File: src/rtl/seg7_pkg.sv
// Shared constants and helpers for the seven-segment scan driver.
// Segment patterns are active-high here; the driver inverts them for the common-anode pins.
package seg7_pkg;

  localparam logic [6:0] SEG_OFF = 7'h7F;

  // Index 15 (F) is listed first, so entry n sits at HEX_SEG[n].
  localparam logic [15:0][6:0] HEX_SEG = {
    7'h71, 7'h79, 7'h5E, 7'h39, 7'h7C, 7'h77, 7'h6F, 7'h7F,
    7'h07, 7'h7D, 7'h6D, 7'h66, 7'h4F, 7'h5B, 7'h06, 7'h3F
  };

  function automatic logic [6:0] hex_to_seg(input logic [3:0] nib);
    return HEX_SEG[nib];
  endfunction

  // Counter width for a modulo-n counter; never less than one bit.
  function automatic int unsigned cnt_width(input int unsigned n);
    return (n > 1) ? $clog2(n) : 1;
  endfunction

endpackage

File: src/rtl/seg7_hex_decode.sv
// Nibble to active-low segment pattern; a blanked digit drives every segment off.
module seg7_hex_decode
  import seg7_pkg::*;
(
  input  logic [3:0] i_nibble,
  input  logic       i_blank,
  output logic [6:0] o_seg_n_c
);

  always_comb begin
    o_seg_n_c = SEG_OFF;
    if (!i_blank) begin
      o_seg_n_c = ~hex_to_seg(i_nibble);
    end
  end

endmodule

File: src/rtl/seg7_scan_driver.sv
// Time-multiplexed common-anode seven-segment driver with double-buffered value,
// leading-zero blanking, 16-level PWM brightness and a frame-done pulse.
module seg7_scan_driver
  import seg7_pkg::*;
#(
  parameter int unsigned NUM_DIGITS = 4,
  parameter int unsigned PRESCALE   = 50000
) (
  input  logic                    clk,
  input  logic                    rst_n,
  input  logic [4*NUM_DIGITS-1:0] value,
  input  logic [NUM_DIGITS-1:0]   dp_in,
  input  logic                    load,
  input  logic                    blank_lz,
  input  logic [3:0]              bright,
  output logic [6:0]              seg_n,
  output logic                    dp_n,
  output logic [NUM_DIGITS-1:0]   dig_sel_n,
  output logic                    frame_done
);

  localparam int unsigned VW = 4 * NUM_DIGITS;
  localparam int unsigned DW = NUM_DIGITS;
  localparam int unsigned IW = cnt_width(NUM_DIGITS);
  localparam int unsigned PW = cnt_width(PRESCALE);
  localparam int unsigned CW = PW + 1;
  localparam int unsigned TW = PW + 5;

  logic [PW-1:0] r_presc;
  logic [IW-1:0] r_idx;
  logic          r_wrap_d;

  logic [VW-1:0] r_pend_value;
  logic [DW-1:0] r_pend_dp;
  logic          r_pend_blz;
  logic [VW-1:0] r_act_value;
  logic [DW-1:0] r_act_dp;
  logic          r_act_blz;

  logic          w_presc_tc;
  logic          w_idx_last;
  logic          w_wrap;
  logic [TW-1:0] w_thr_full;
  logic [CW-1:0] w_thr;
  logic          w_on;
  logic [3:0]    w_nib;
  logic          w_dp;
  logic          w_blank;
  logic [6:0]    w_seg_n;

  assign w_presc_tc = (r_presc == PW'(PRESCALE - 1));
  assign w_idx_last = (r_idx == IW'(NUM_DIGITS - 1));
  assign w_wrap     = w_presc_tc && w_idx_last;

  // Slot timing: prescaler walks each slot, index steps digits at terminal count.
  always_ff @(posedge clk or negedge rst_n) begin
    if (!rst_n) begin
      r_presc  <= '0;
      r_idx    <= '0;
      r_wrap_d <= 1'b0;
    end else begin
      r_wrap_d <= w_wrap;
      if (w_presc_tc) begin
        r_presc <= '0;
        r_idx   <= w_idx_last ? '0 : r_idx + IW'(1);
      end else begin
        r_presc <= r_presc + PW'(1);
      end
    end
  end

  // Pending/active double buffer; active only changes at a frame wrap.
  always_ff @(posedge clk or negedge rst_n) begin
    if (!rst_n) begin
      r_pend_value <= '0;
      r_pend_dp    <= '0;
      r_pend_blz   <= 1'b0;
      r_act_value  <= '0;
      r_act_dp     <= '0;
      r_act_blz    <= 1'b0;
    end else begin
      if (load) begin
        r_pend_value <= value;
        r_pend_dp    <= dp_in;
        r_pend_blz   <= blank_lz;
      end
      if (w_wrap) begin
        r_act_value <= load ? value    : r_pend_value;
        r_act_dp    <= load ? dp_in    : r_pend_dp;
        r_act_blz   <= load ? blank_lz : r_pend_blz;
      end
    end
  end

  // Current digit select plus leading-zero run scanned from the top digit down.
  always_comb begin
    logic run;
    run     = 1'b1;
    w_nib   = 4'h0;
    w_dp    = 1'b0;
    w_blank = 1'b0;
    for (int i = int'(NUM_DIGITS) - 1; i >= 0; i--) begin
      run = run && (r_act_value[4*i +: 4] == 4'h0);
      if (r_idx == IW'(i)) begin
        w_nib   = r_act_value[4*i +: 4];
        w_dp    = r_act_dp[i];
        w_blank = r_act_blz && (i != 0) && run;
      end
    end
  end

  seg7_hex_decode u_hex_decode (
    .i_nibble  (w_nib),
    .i_blank   (w_blank),
    .o_seg_n_c (w_seg_n)
  );

  // On-time threshold = (bright+1)/16 of a slot, compared against the live prescaler.
  assign w_thr_full = (TW'(bright) + TW'(1)) * TW'(PRESCALE);
  assign w_thr      = CW'(w_thr_full >> 4);
  assign w_on       = ({1'b0, r_presc} < w_thr);

  // Pin registers; the last count of every slot keeps all digits off to avoid ghosting.
  always_ff @(posedge clk or negedge rst_n) begin
    if (!rst_n) begin
      seg_n      <= SEG_OFF;
      dp_n       <= 1'b1;
      dig_sel_n  <= '1;
      frame_done <= 1'b0;
    end else begin
      frame_done <= r_wrap_d;
      if (w_on) begin
        seg_n     <= w_seg_n;
        dp_n      <= ~w_dp;
        dig_sel_n <= w_presc_tc ? '1 : ~(DW'(1) << r_idx);
      end else begin
        seg_n     <= SEG_OFF;
        dp_n      <= 1'b1;
        dig_sel_n <= '1;
      end
    end
  end

endmodule

File: config.mk
export PLATFORM = asap7
export DESIGN_NAME = seg7_scan_driver
export DESIGN_NICKNAME = d
export VERILOG_FILES = /design/src/rtl/seg7_pkg.sv /design/src/rtl/seg7_hex_decode.sv /design/src/rtl/seg7_scan_driver.sv
export SDC_FILE = /design/constraint.sdc
export NUM_CORES = 1
export LEC_CHECK = 0
export BUFFER_PORTS_ARGS = -buffer_cell BUFx4_ASAP7_75t_R
export CAP_MARGIN = 20
export CORE_ASPECT_RATIO = 1.1
export CORE_MARGIN = 1.5
export CORE_UTILIZATION = 65
export CORNER = WC
export CTS_CLUSTER_DIAMETER = 50
export DETAILED_ROUTE_END_ITERATION = 6
export GPL_ROUTABILITY_DRIVEN = 1
export HOLD_SLACK_MARGIN = 8.0
export PLACE_DENSITY = 0.87
export SYNTH_ARGS = -nofsm -noshare
export SYNTH_HDL_FRONTEND = slang
export SYNTH_SLANG_ARGS = --single-unit
File: constraint.sdc
# times in ps, capacitances in fF
create_clock -name clk -period 1140 [get_ports clk]
set_clock_uncertainty 20 [all_clocks]
set_input_delay 228 -clock clk [delete_from_list [all_inputs] [get_ports clk]]
set_output_delay 228 -clock clk [all_outputs]
set_load 2 [all_outputs]
==> metrics, run 1 <==
final instance area=73.0 um^2; Via Count=4,430; clk slew on worst S/H paths=60 ps; H-tree depth=3; 1st-iter DRT viols=~240; R2R setup slack=378 ps; cell family with most CP delay=simple AND/OR/NAND/NOR gates; syn_area_per_cell=around 0.14 um^2; gpl congestion=a little over 0.6; Worst VDD drop=approximately 0.66 mV; area leader, netlist=DFFASRHQNx1; Root Buffer=BUFx2; Slew Limit Fails=0; number of global-route vias before repair=3,997; Reg-to-Reg End=r_act_value[13]; Die Y=13.4 um; Power Density=1260 nW/um^2; r2r startpoint=r_presc[13]; hold path endpoint=frame_done; via/cell ratio=7.05; commonest non-fill, non-tap cells in the layout=DFFASRHQNx1 (74), TIEHIx1 (74), NAND2x1 (51), OA21x2 (50), BUFx4 (40); Layout area overhead=13.3%; Setup CP Type=flop to flop; Ys Warns=1; CP required=1190 ps; filler cell count=486; Worst setup SP type=flop; Hold Crit Class=flop to flop; number of max-cap violations=0; Yosys cell types=37; share of cells above drive strength 1=around 34%; Tot Pwr=92.3 uW; Initial Util=roughly two thirds; GRT Util Overall=under 10%; Tcrit/Tclk final=roughly 67%; core region area=97.0 um^2; Antenna Nets Post-Route=0; critical path fanouts, max=34; hold-fix buffers at CTS=0; CTS tree=done; DRC=0; CTS Buf Count=9; Top Ports=41; M3 WL=547 um; sum of buffers and inverters on the critical path=3; Worst path slowest cell=DFFASRHQNx1; Synth area leaders=DFFASRHQNx1 (44%), OA21x2 (7.9%), NAND2x1 (6.9%); Cell Area, Synth=around 64 um^2; Rows=38; Clock Latency Late Sink=97 ps; largest net degree at the start of global routing=52; die width=about 12 um; critical path's largest stage delay=around 140 ps; final setup TNS=0 ps; worst path cell trace=INVx1, OR4x1, OR4x1, OR3x1, OR3x1, BUFx2, INVx1, OA21x2; dpl hpwl=815 um; DR WL/cell=approximately 1.7 um; DIE AREA=168 um^2; Post-CTS Resized=0; R2R depth=8; First-pass DRT Iterations=4; Sink Count=74; placement-stage cell area=71.6 um^2; Post-layout nets=around 580; M4 WL=112 um; LEAKAGE=809 nW; normalized max-slew margin=26.4%; outcome=completed; M2 Wirelength=398 um; #FFs+latches synth=74; Fin. Hold Viols=0; minimum clock period=762 ps; Worst Setup End Kind=flop; Max Root-Sink Buffers=2; ANT cells=0; WP data arrival=between 800 and 900 ps; sequential area share after synthesis=a little over two fifths; wirelength, routed=1090 um; global route overflow=0; final setup fails=0; RSZ-0062 raised after global routing=no; Port Buf Inserts=40; hold path depth=1; Post-CTS Setup Bufs=0; Max Clock Freq=1310 MHz; post-synth top area share=43.5%; Worst Hold Launch=r_wrap_d; first-pass GRT wire length=roughly 1800 um; cell count after synthesis=about 450; slew of the pin with the lowest slew margin=approximately 240 ps
## routing by layer
layer  GRT usage [%]  up-vias  part of all wire [%]
M1                 -     1674                     -
M2              19.7     2424                    37
M3              16.2      300                    50
M4              2.35       32                    10
M5              2.10        0                   2.9
M6                 0        0                     0
M7                 0        -                     0
## cell type report
cell class                 instances  area [um^2]  area share (%)
sequential                        74         28.1            38.4
inverter                          38         1.68            2.30
tie                               74         3.24            4.43
clock buffer                      11         1.01            1.38
tap                               76         2.22            3.03
timing repair buffer              43         4.30            5.89
clock inverter                     5        0.452           0.619
multi-input combinational        307         32.1            44.0
## metrics by stage
step	utilization (%)	setup WS [ps]	hold slack, ps	std cells
5_1_grt	75.3	354	44.2	628
4_1_cts	75.3	386	41.6	628
6_report	75.3	378	39.9	628
3_3_place_gp	73.8	386	47.6	612
2_1_floorplan	-	421	47.2	527
3_5_place_dp	73.8	375	50.5	612
## where the power goes
part	leakage [nW]	switching (mW)	total (mW)	internal, mW
registers	160	0.000689	0.0420	0.0412
logic	627	0.00807	0.0157	0.00705
clock network	22.5	0.0216	0.0345	0.0129
## sequential cells by signal, indices dropped and copies added, names as in the netlist
signal / cells
dig_sel_n: 4
dp_n: 1
frame_done: 1
r_act_blz: 1
r_act_dp: 4
r_act_value: 16
r_idx: 2
r_pend_blz: 1
r_pend_dp: 4
r_pend_value: 16
r_presc: 16
r_wrap_d: 1
seg_n: 7
## synth_stat cells
cell and count:
OA21x2 50, AO33x2 1, NAND2x1 51, AO22x1 2, AND3x1 15, AO222x2 1
AND5x1 1, INVx1 38, AO211x2 1, AO21x1 29, OR2x2 10, OR4x1 13
BUFx2 29, OR5x1 2, OA22x2 1, AO32x1 3, BUFx3 4, AND2x2 21
AOI22x1 1, XOR2x2 7, OA222x2 2, DFFASRHQNx1 74, XNOR2x2 10, NOR2x1 12
OA211x2 18, OA33x2 2, AO221x1 2, AOI211x1 1, AND4x1 3, MAJx2 4
TIEHIx1 1, OAI21x1 8, BUFx4f 1, AOI21x1 2, AND3x2 1, OR3x1 21
NAND3x1 12
## worst max-delay path by stage
| stage | startpoint | depth (start not counted) | slack [ps] | to |
|---|---|---|---|---|
| finish | r_presc[13] | 8 | 378 | r_act_value[13] |
| global route | r_presc[13] | 8 | 354 | r_act_value[13] |
| CTS | r_presc[13] | 8 | 386 | r_act_value[13] |
| detailed placement | bright[0] | 8 | 375 | seg_n[5] |
| global placement | bright[0] | 8 | 386 | seg_n[5] |
| floorplan | bright[2] | 9 | 421 | dig_sel_n[0] |
## cells by family (layout without fill, tap and decap cells)
kind of cell,Yosys count,count (layout),synth area share (%)
adder cells (fa/ha/maj),4,4,0.814
buffers and inverters,72,97,6.58
other,1,74,0.0679
XOR/XNOR,17,17,4.23
AND/OR/NAND/NOR,162,162,23.9
flip-flops,74,74,43.5
AO/OA/AOI/OAI,124,124,20.9
(Power assumes the default switching activity.)
==> run 2, diff against run 1 <==
- CORE_UTILIZATION: 65 -> 60
- PLACE_DENSITY: 0.87 -> 0.82
- clock period: 1140 -> 785 ps (I/O delays scaled with it)
==> run 2 against run 1 <==
Against the previous run: wire length fell by 2.4%; power is 39% higher; sequential share of layout area is 0.069 points higher; die area up 6.4%; critical path depth fell by 1; largest cell class unchanged; highest routed layer unchanged.
==> metrics, run 2 (synthesized netlist as in run 1, its figures left out) <==
H-tree depth=3 (unchanged); Worst path slowest cell=DFFASRHQNx1 (unchanged); filler cell count=559 (was 486); GRT Util Overall=7.34% (was 8.23%); Worst VDD drop=0.820 mV (was 0.661 mV); dpl hpwl=803 um (was 815 um); R2R depth=7 (was 8); DR WL/cell=1.69 um (was 1.74 um); Rows=39 (was 38); number of global-route vias before repair=3,933 (was 3,997); critical path fanouts, max=7 (was 34); CP required=833 ps (was 1190 ps); cell family with most CP delay=simple AND/OR/NAND/NOR gates (unchanged); clk slew on worst S/H paths=50 ps (was 60 ps); ANT cells=0 (unchanged); first-pass GRT wire length=1790 um (was 1850 um); Antenna Nets Post-Route=0 (unchanged); DIE AREA=179 um^2 (was 168 um^2); Post-CTS Resized=0 (unchanged); r2r startpoint=r_presc[1] (was r_presc[13]); Slew Limit Fails=0 (unchanged); largest net degree at the start of global routing=51 (was 52); slew of the pin with the lowest slew margin=249 ps (was 236 ps); RSZ-0062 raised after global routing=no (unchanged); share of cells above drive strength 1=34.0% (was 34.2%); gpl congestion=0.578 (was 0.617); Sink Count=74 (unchanged); Power Density=1760 nW/um^2 (was 1260 nW/um^2); Hold Crit Class=flop to flop (unchanged); Worst Setup End Kind=flop (unchanged); Worst setup SP type=flop (unchanged); Fin. Hold Viols=0 (unchanged); multi-input logic area=32.1 um^2 (unchanged); normalized max-slew margin=22.2% (was 26.4%); Layout area overhead=13.1% (was 13.3%); First-pass DRT Iterations=4 (unchanged); CP dominant cell by count=OR4x1; hold path depth=1 (unchanged); worst path cell trace=OR4x1, OR4x1, OR4x1, OR4x1, OR2x2, XOR2x2, AND2x2 (was INVx1, OR4x1, OR4x1, OR3x1, OR3x1, BUFx2, INVx1, OA21x2); placement-stage cell area=71.7 um^2 (was 71.6 um^2); Post-CTS Setup Bufs=0 (unchanged); final setup fails=0 (unchanged); Post-layout nets=576 (was 575); Root Buffer=BUFx2 (unchanged); Worst Hold Launch=r_wrap_d (unchanged); PnR worst setup slack=130 ps (was 378 ps); CTS Buf Count=9 (unchanged); DRC=0 (unchanged); Top Registers=r_act_value (16), r_pend_value (16), r_presc (16) (unchanged); final instance area=72.9 um^2 (was 73.0 um^2); commonest non-fill, non-tap cells in the layout=DFFASRHQNx1 (74), TIEHIx1 (74), NAND2x1 (51), OA21x2 (50), BUFx4 (40) (unchanged); Setup CP Type=flop to flop (unchanged); register area=28.1 um^2 (unchanged); sum of buffers and inverters on the critical path=0 (was 3); wirelength, routed=1060 um (was 1090 um); Post-Layout Cell Count=628 (unchanged); minimum clock period=655 ps (was 762 ps); via/cell ratio=6.85 (was 7.05); die width=12.9 um (was 12.5 um); CTS tree=done (unchanged); LEAKAGE=807 nW (was 809 nW); R2R setup slack=130 ps (was 378 ps); hold path endpoint=frame_done (unchanged); Port Buf Inserts=40 (unchanged); Initial Util=62.3% (was 66.5%); final core utilization=70.5% (was 75.3%); critical path's largest stage delay=140 ps (was 135 ps); global route overflow=0 (unchanged); 1st-iter DRT viols=139 (was 238); core region area=103 um^2 (was 97.0 um^2); dpl ws=91.7 ps (was 375 ps); Tcrit/Tclk final=83.5% (was 66.9%); Top Ports=41 (unchanged); hold-fix buffers at CTS=0 (unchanged); Die Y=13.9 um (was 13.4 um); final setup TNS=0 ps (unchanged); Max Root-Sink Buffers=2 (unchanged); number of max-cap violations=0 (unchanged); outcome=completed (unchanged); Reg-to-Reg End=r_presc[14] (was r_act_value[13]); Via Count=4,304 (was 4,430); Clock Latency Late Sink=97 ps (about the same); dpl cells=615 (was 612); Max Clock Freq=1530 MHz (was 1310 MHz); WP data arrival=703 ps (was 812 ps); crit path from=r_presc[1] (was r_presc[13])
-- run 2: where the power goes --
part           internal (mW)  leakage (nW)  switching, mW  total [mW]
Combinational         0.0102           628         0.0115      0.0224
Sequential            0.0598           160       0.000976      0.0609
Clock                 0.0175          18.5         0.0274      0.0449
Total                 0.0875           807         0.0399       0.128
-- run 2: per-layer routing --
metal / track usage [%] / wire length (um)
M2: 17.9 / 413
M3: 14.0 / 513
M6: 0 / 0
M4: 1.83 / 98
M5: 2.37 / 38
M7: 0 / 0
-- run 2: cell type report --
class	count	area share, %
inverters	38	2.30
clock inverters	2	0.220
repair buffers	44	6.00
tie cells	74	4.44
multi-input cells	307	44.0
well taps	78	3.12
clock buffers	11	1.42
flip-flops and latches	74	38.5
-- run 2: worst max-delay path by stage --
| stage | to | depth (start not counted) | slack, ps |
|---|---|---|---|
| after floorplan | dig_sel_n[0] | 9 | 137 |
| after global placement | seg_n[5] | 8 | 102 |
| after detailed placement | dig_sel_n[2] | 8 | 92 |
| after CTS | r_presc[14] | 7 | 131 |
| after global routing | r_presc[14] | 7 | 117 |
| final | r_presc[14] | 7 | 130 |
-- run 2: metrics by stage --
step           total power [mW]  hold WS, ps
3_3_place_gp             0.0848         47.9
2_1_floorplan            0.0798         47.2
4_1_cts                   0.129         45.0
6_report                  0.128         43.3
5_1_grt                   0.133         48.5
3_5_place_dp             0.0851         50.3
==> run 3, diff against run 2 <==
- ABC_AREA: not set -> 1
- CORE_UTILIZATION: 60 -> 61
- PLACE_DENSITY: 0.82 -> 0.83
- clock period: 785 -> 610 ps (I/O delays scaled with it)
==> run 3 against run 2 <==
Against the previous run: setup slack worse by 100 ps; clock-buffer cell count is 3 higher; critical path depth is 4 higher; global-route usage is 0.24 points higher; non-clock buffer count is 12 higher; synthesized cell count is 6.2% higher; largest cell class unchanged; highest routed layer unchanged.
==> metrics, run 3 <==
Power Density=2390 nW/um^2 (was 1760 nW/um^2); Synth area leaders=DFFASRHQNx1 (43%), NOR2x1 (11%), AO21x1 (7.6%) (was DFFASRHQNx1 (44%), OA21x2 (7.9%), NAND2x1 (6.9%)); Tcrit/Tclk final=95.2% (was 83.5%); Async S/R FF share, synth=100% (unchanged); Port Buf Inserts=40 (unchanged); ANT cells=0 (unchanged); Layout area overhead=16.1% (was 13.1%); Antenna Nets Post-Route=0 (unchanged); number of global-route vias before repair=4,150 (was 3,933); Setup CP Type=flop to flop (unchanged); count leader, synth=NOR2x1 (was DFFASRHQNx1); Initial Util=63.4% (was 62.3%); Worst Setup End Kind=flop (unchanged); final instance area=76.5 um^2 (was 72.9 um^2); Slew Limit Fails=0 (unchanged); hold-fix buffers at CTS=0 (unchanged); largest net degree at the start of global routing=60 (was 51); wirelength, routed=1060 um (about the same); Top Registers=r_act_value (16), r_pend_value (16), r_presc (16) (unchanged); LEAKAGE=829 nW (was 807 nW); Yosys cell types=35 (was 37); DRC=0 (unchanged); gpl congestion=0.544 (was 0.578); normalized max-slew margin=30.4% (was 22.2%); Via Count=4,241 (was 4,304); xor and xnor area share after synthesis=2.92% (was 4.23%); post-synthesis adder-cell area fraction=0% (was 0.814%); Cell Area, Synth=65.9 um^2 (was 64.4 um^2); dpl hpwl=843 um (was 803 um); first-pass GRT wire length=1830 um (was 1790 um); RSZ-0062 raised after global routing=no (unchanged); Post-CTS Resized=0 (unchanged); final core utilization=73.5% (was 70.5%); slew of the pin with the lowest slew margin=223 ps (was 249 ps); DIE AREA=180 um^2 (was 179 um^2); Max Clock Freq=1720 MHz (was 1530 MHz); DR WL/cell=1.55 um (was 1.69 um); post-synth top area share=42.5% (was 43.5%); Worst setup SP type=flop (unchanged); share of cells above drive strength 1=21.1% (was 34.0%); top_reg_cell synth=DFFASRHQNx1 (unchanged); CP required=658 ps (was 833 ps); Die Y=13.9 um (about the same); #FFs+latches synth=74 (unchanged); 1st-iter DRT viols=102 (was 139); Post-layout nets=629 (was 576); compound-cell area share of the yosys netlist=19.8% (was 20.9%); First-pass DRT Iterations=3 (was 4); Top Ports=41 (unchanged); post-synthesis simple-gate area fraction=27.7% (was 23.9%); H-tree depth=3 (unchanged); CTS tree=done (unchanged); syn_area_per_cell=0.137 um^2 (was 0.142 um^2); Tot Pwr=183 uW (was 128 uW); Max Root-Sink Buffers=2 (unchanged); Worst VDD drop=1.37 mV (was 0.820 mV); clk slew on worst S/H paths=56 ps (was 50 ps); Fin. Hold Viols=0 (unchanged); Ys Warns=1 (unchanged); Rows=39 (unchanged); critical path fanouts, max=5 (was 7); core region area=104 um^2 (was 103 um^2); filler cell count=547 (was 559); CTS Buf Count=9 (unchanged); minimum clock period=581 ps (was 655 ps); Post-CTS Setup Bufs=0 (unchanged); most common cell after layout, fill and taps aside=NOR2x1; WP data arrival=628 ps (was 703 ps); number of max-cap violations=0 (unchanged); placement-stage cell area=74.9 um^2 (was 71.7 um^2); Sink Count=74 (unchanged); Clock Latency Late Sink=98 ps (was 97 ps); die width=12.9 um (about the same); final setup TNS=0 ps (unchanged); cell count after synthesis=482 (was 454); via/cell ratio=6.20 (was 6.85); area leader, netlist=DFFASRHQNx1 (unchanged); sequential area share after synthesis=42.5% (was 43.5%); Hold Crit Class=input pin to async pin (was flop to flop); Post-synth top cells=NOR2x1 (81), DFFASRHQNx1 (74), AO21x1 (57), INVx1 (57), NAND2x1 (37) (was DFFASRHQNx1 (74), NAND2x1 (51), OA21x2 (50), INVx1 (38)); global route overflow=0 (unchanged); final setup fails=0 (unchanged); Root Buffer=BUFx2 (unchanged); main combinational cell family by area after synthesis=simple AND/OR/NAND/NOR gates (unchanged); outcome=completed (unchanged); GRT Util Overall=7.58% (was 7.34%); commonest non-fill, non-tap cells in the layout=NOR2x1 (81), DFFASRHQNx1 (74), TIEHIx1 (74), INVx1 (57), AO21x1 (57) (was DFFASRHQNx1 (74), TIEHIx1 (74), NAND2x1 (51), OA21x2 (50), BUFx4 (40))
[run 3: cell count changes after synthesis, sizes merged, moves of 9 or more]
cell / before / now
NOR2: 12 / 82
OA21: 50 / 8
AO21: 29 / 57
AOI21: 2 / 24
INV: 38 / 60
OA211: 18 / 1
OAI21: 8 / 24
BUF: 34 / 21
OR4: 13 / 0
OR3: 21 / 9
XNOR2: 10 / 1
[run 3: stage by stage]
| step | cells | setup slack (ps) | hold WS [ps] |
|---|---|---|---|
| CTS | 684 | 30.4 | 34.7 |
| detailed placement | 668 | -3.74 | 47.7 |
| global placement | 668 | 5.12 | 47.3 |
| finish | 684 | 29.5 | 36.1 |
| floorplan | 555 | 17.1 | 47.2 |
| global route | 684 | 5.67 | 25.4 |
[run 3: path summary, 6_finish.rpt]
kind                            startpoint           to  slack [ps]  cells past startpoint
worst max-delay path            r_presc[1]  r_presc[15]          29                     11
worst min-delay path                 rst_n   frame_done          36                      1
worst max register to register  r_presc[1]  r_presc[15]          29                     11
worst min register to register    r_wrap_d   frame_done          45                      1
max in group asynchronous            rst_n  r_presc[14]         351                      2
min in group clk                  blank_lz   r_pend_blz          39                      2
[run 3: per-layer routing]
layer  wire, um  vias up  global-route usage (%)
M3          569      161                    16.1
M7            0        -                       0
M6            0        0                       0
M2          385     2323                    16.0
M1            -     1724                       -
M4           72       33                    2.47
M5           34        0                    2.45
[run 3: critical path, stage by stage, from the launching register on]
cell	delay [ps]
DFFASRHQNx1	120
NOR2x1	36
AND3x1	54
NAND2x1	25
NOR2x1	25
NAND2x1	31
OR3x1	65
NOR2x1	46
AND2x2	50
NAND2x1	23
AND2x2	37
NOR2x1	16
[run 3: logic make-up (layout without fill, tap and decap cells)]
group | Yosys count | after routing
AND/OR/NAND/NOR | 190 | 190
AO/OA/AOI/OAI | 124 | 124
buffers and inverters | 81 | 132
flip-flops | 74 | 74
XOR/XNOR | 12 | 12
other | 1 | 74
[run 3: area by class of cell]
type,instances,area (um^2),area share [%]
tie cells,74,3.24,4.23
clock inverters,2,0.190,0.248
multi-input cells,326,33.2,43.4
inverters,60,2.70,3.52
well taps,78,2.27,2.97
clock buffers,14,1.49,1.94
repair buffers,56,5.38,7.03
flip-flops and latches,74,28.1,36.7
[run 3: power by group]
part / internal (mW) / total [mW] / switching, mW
Sequential: 0.0752 / 0.0767 / 0.00134
Clock: 0.0337 / 0.0715 / 0.0377
Combinational: 0.0131 / 0.0350 / 0.0213
Total: 0.122 / 0.183 / 0.0604
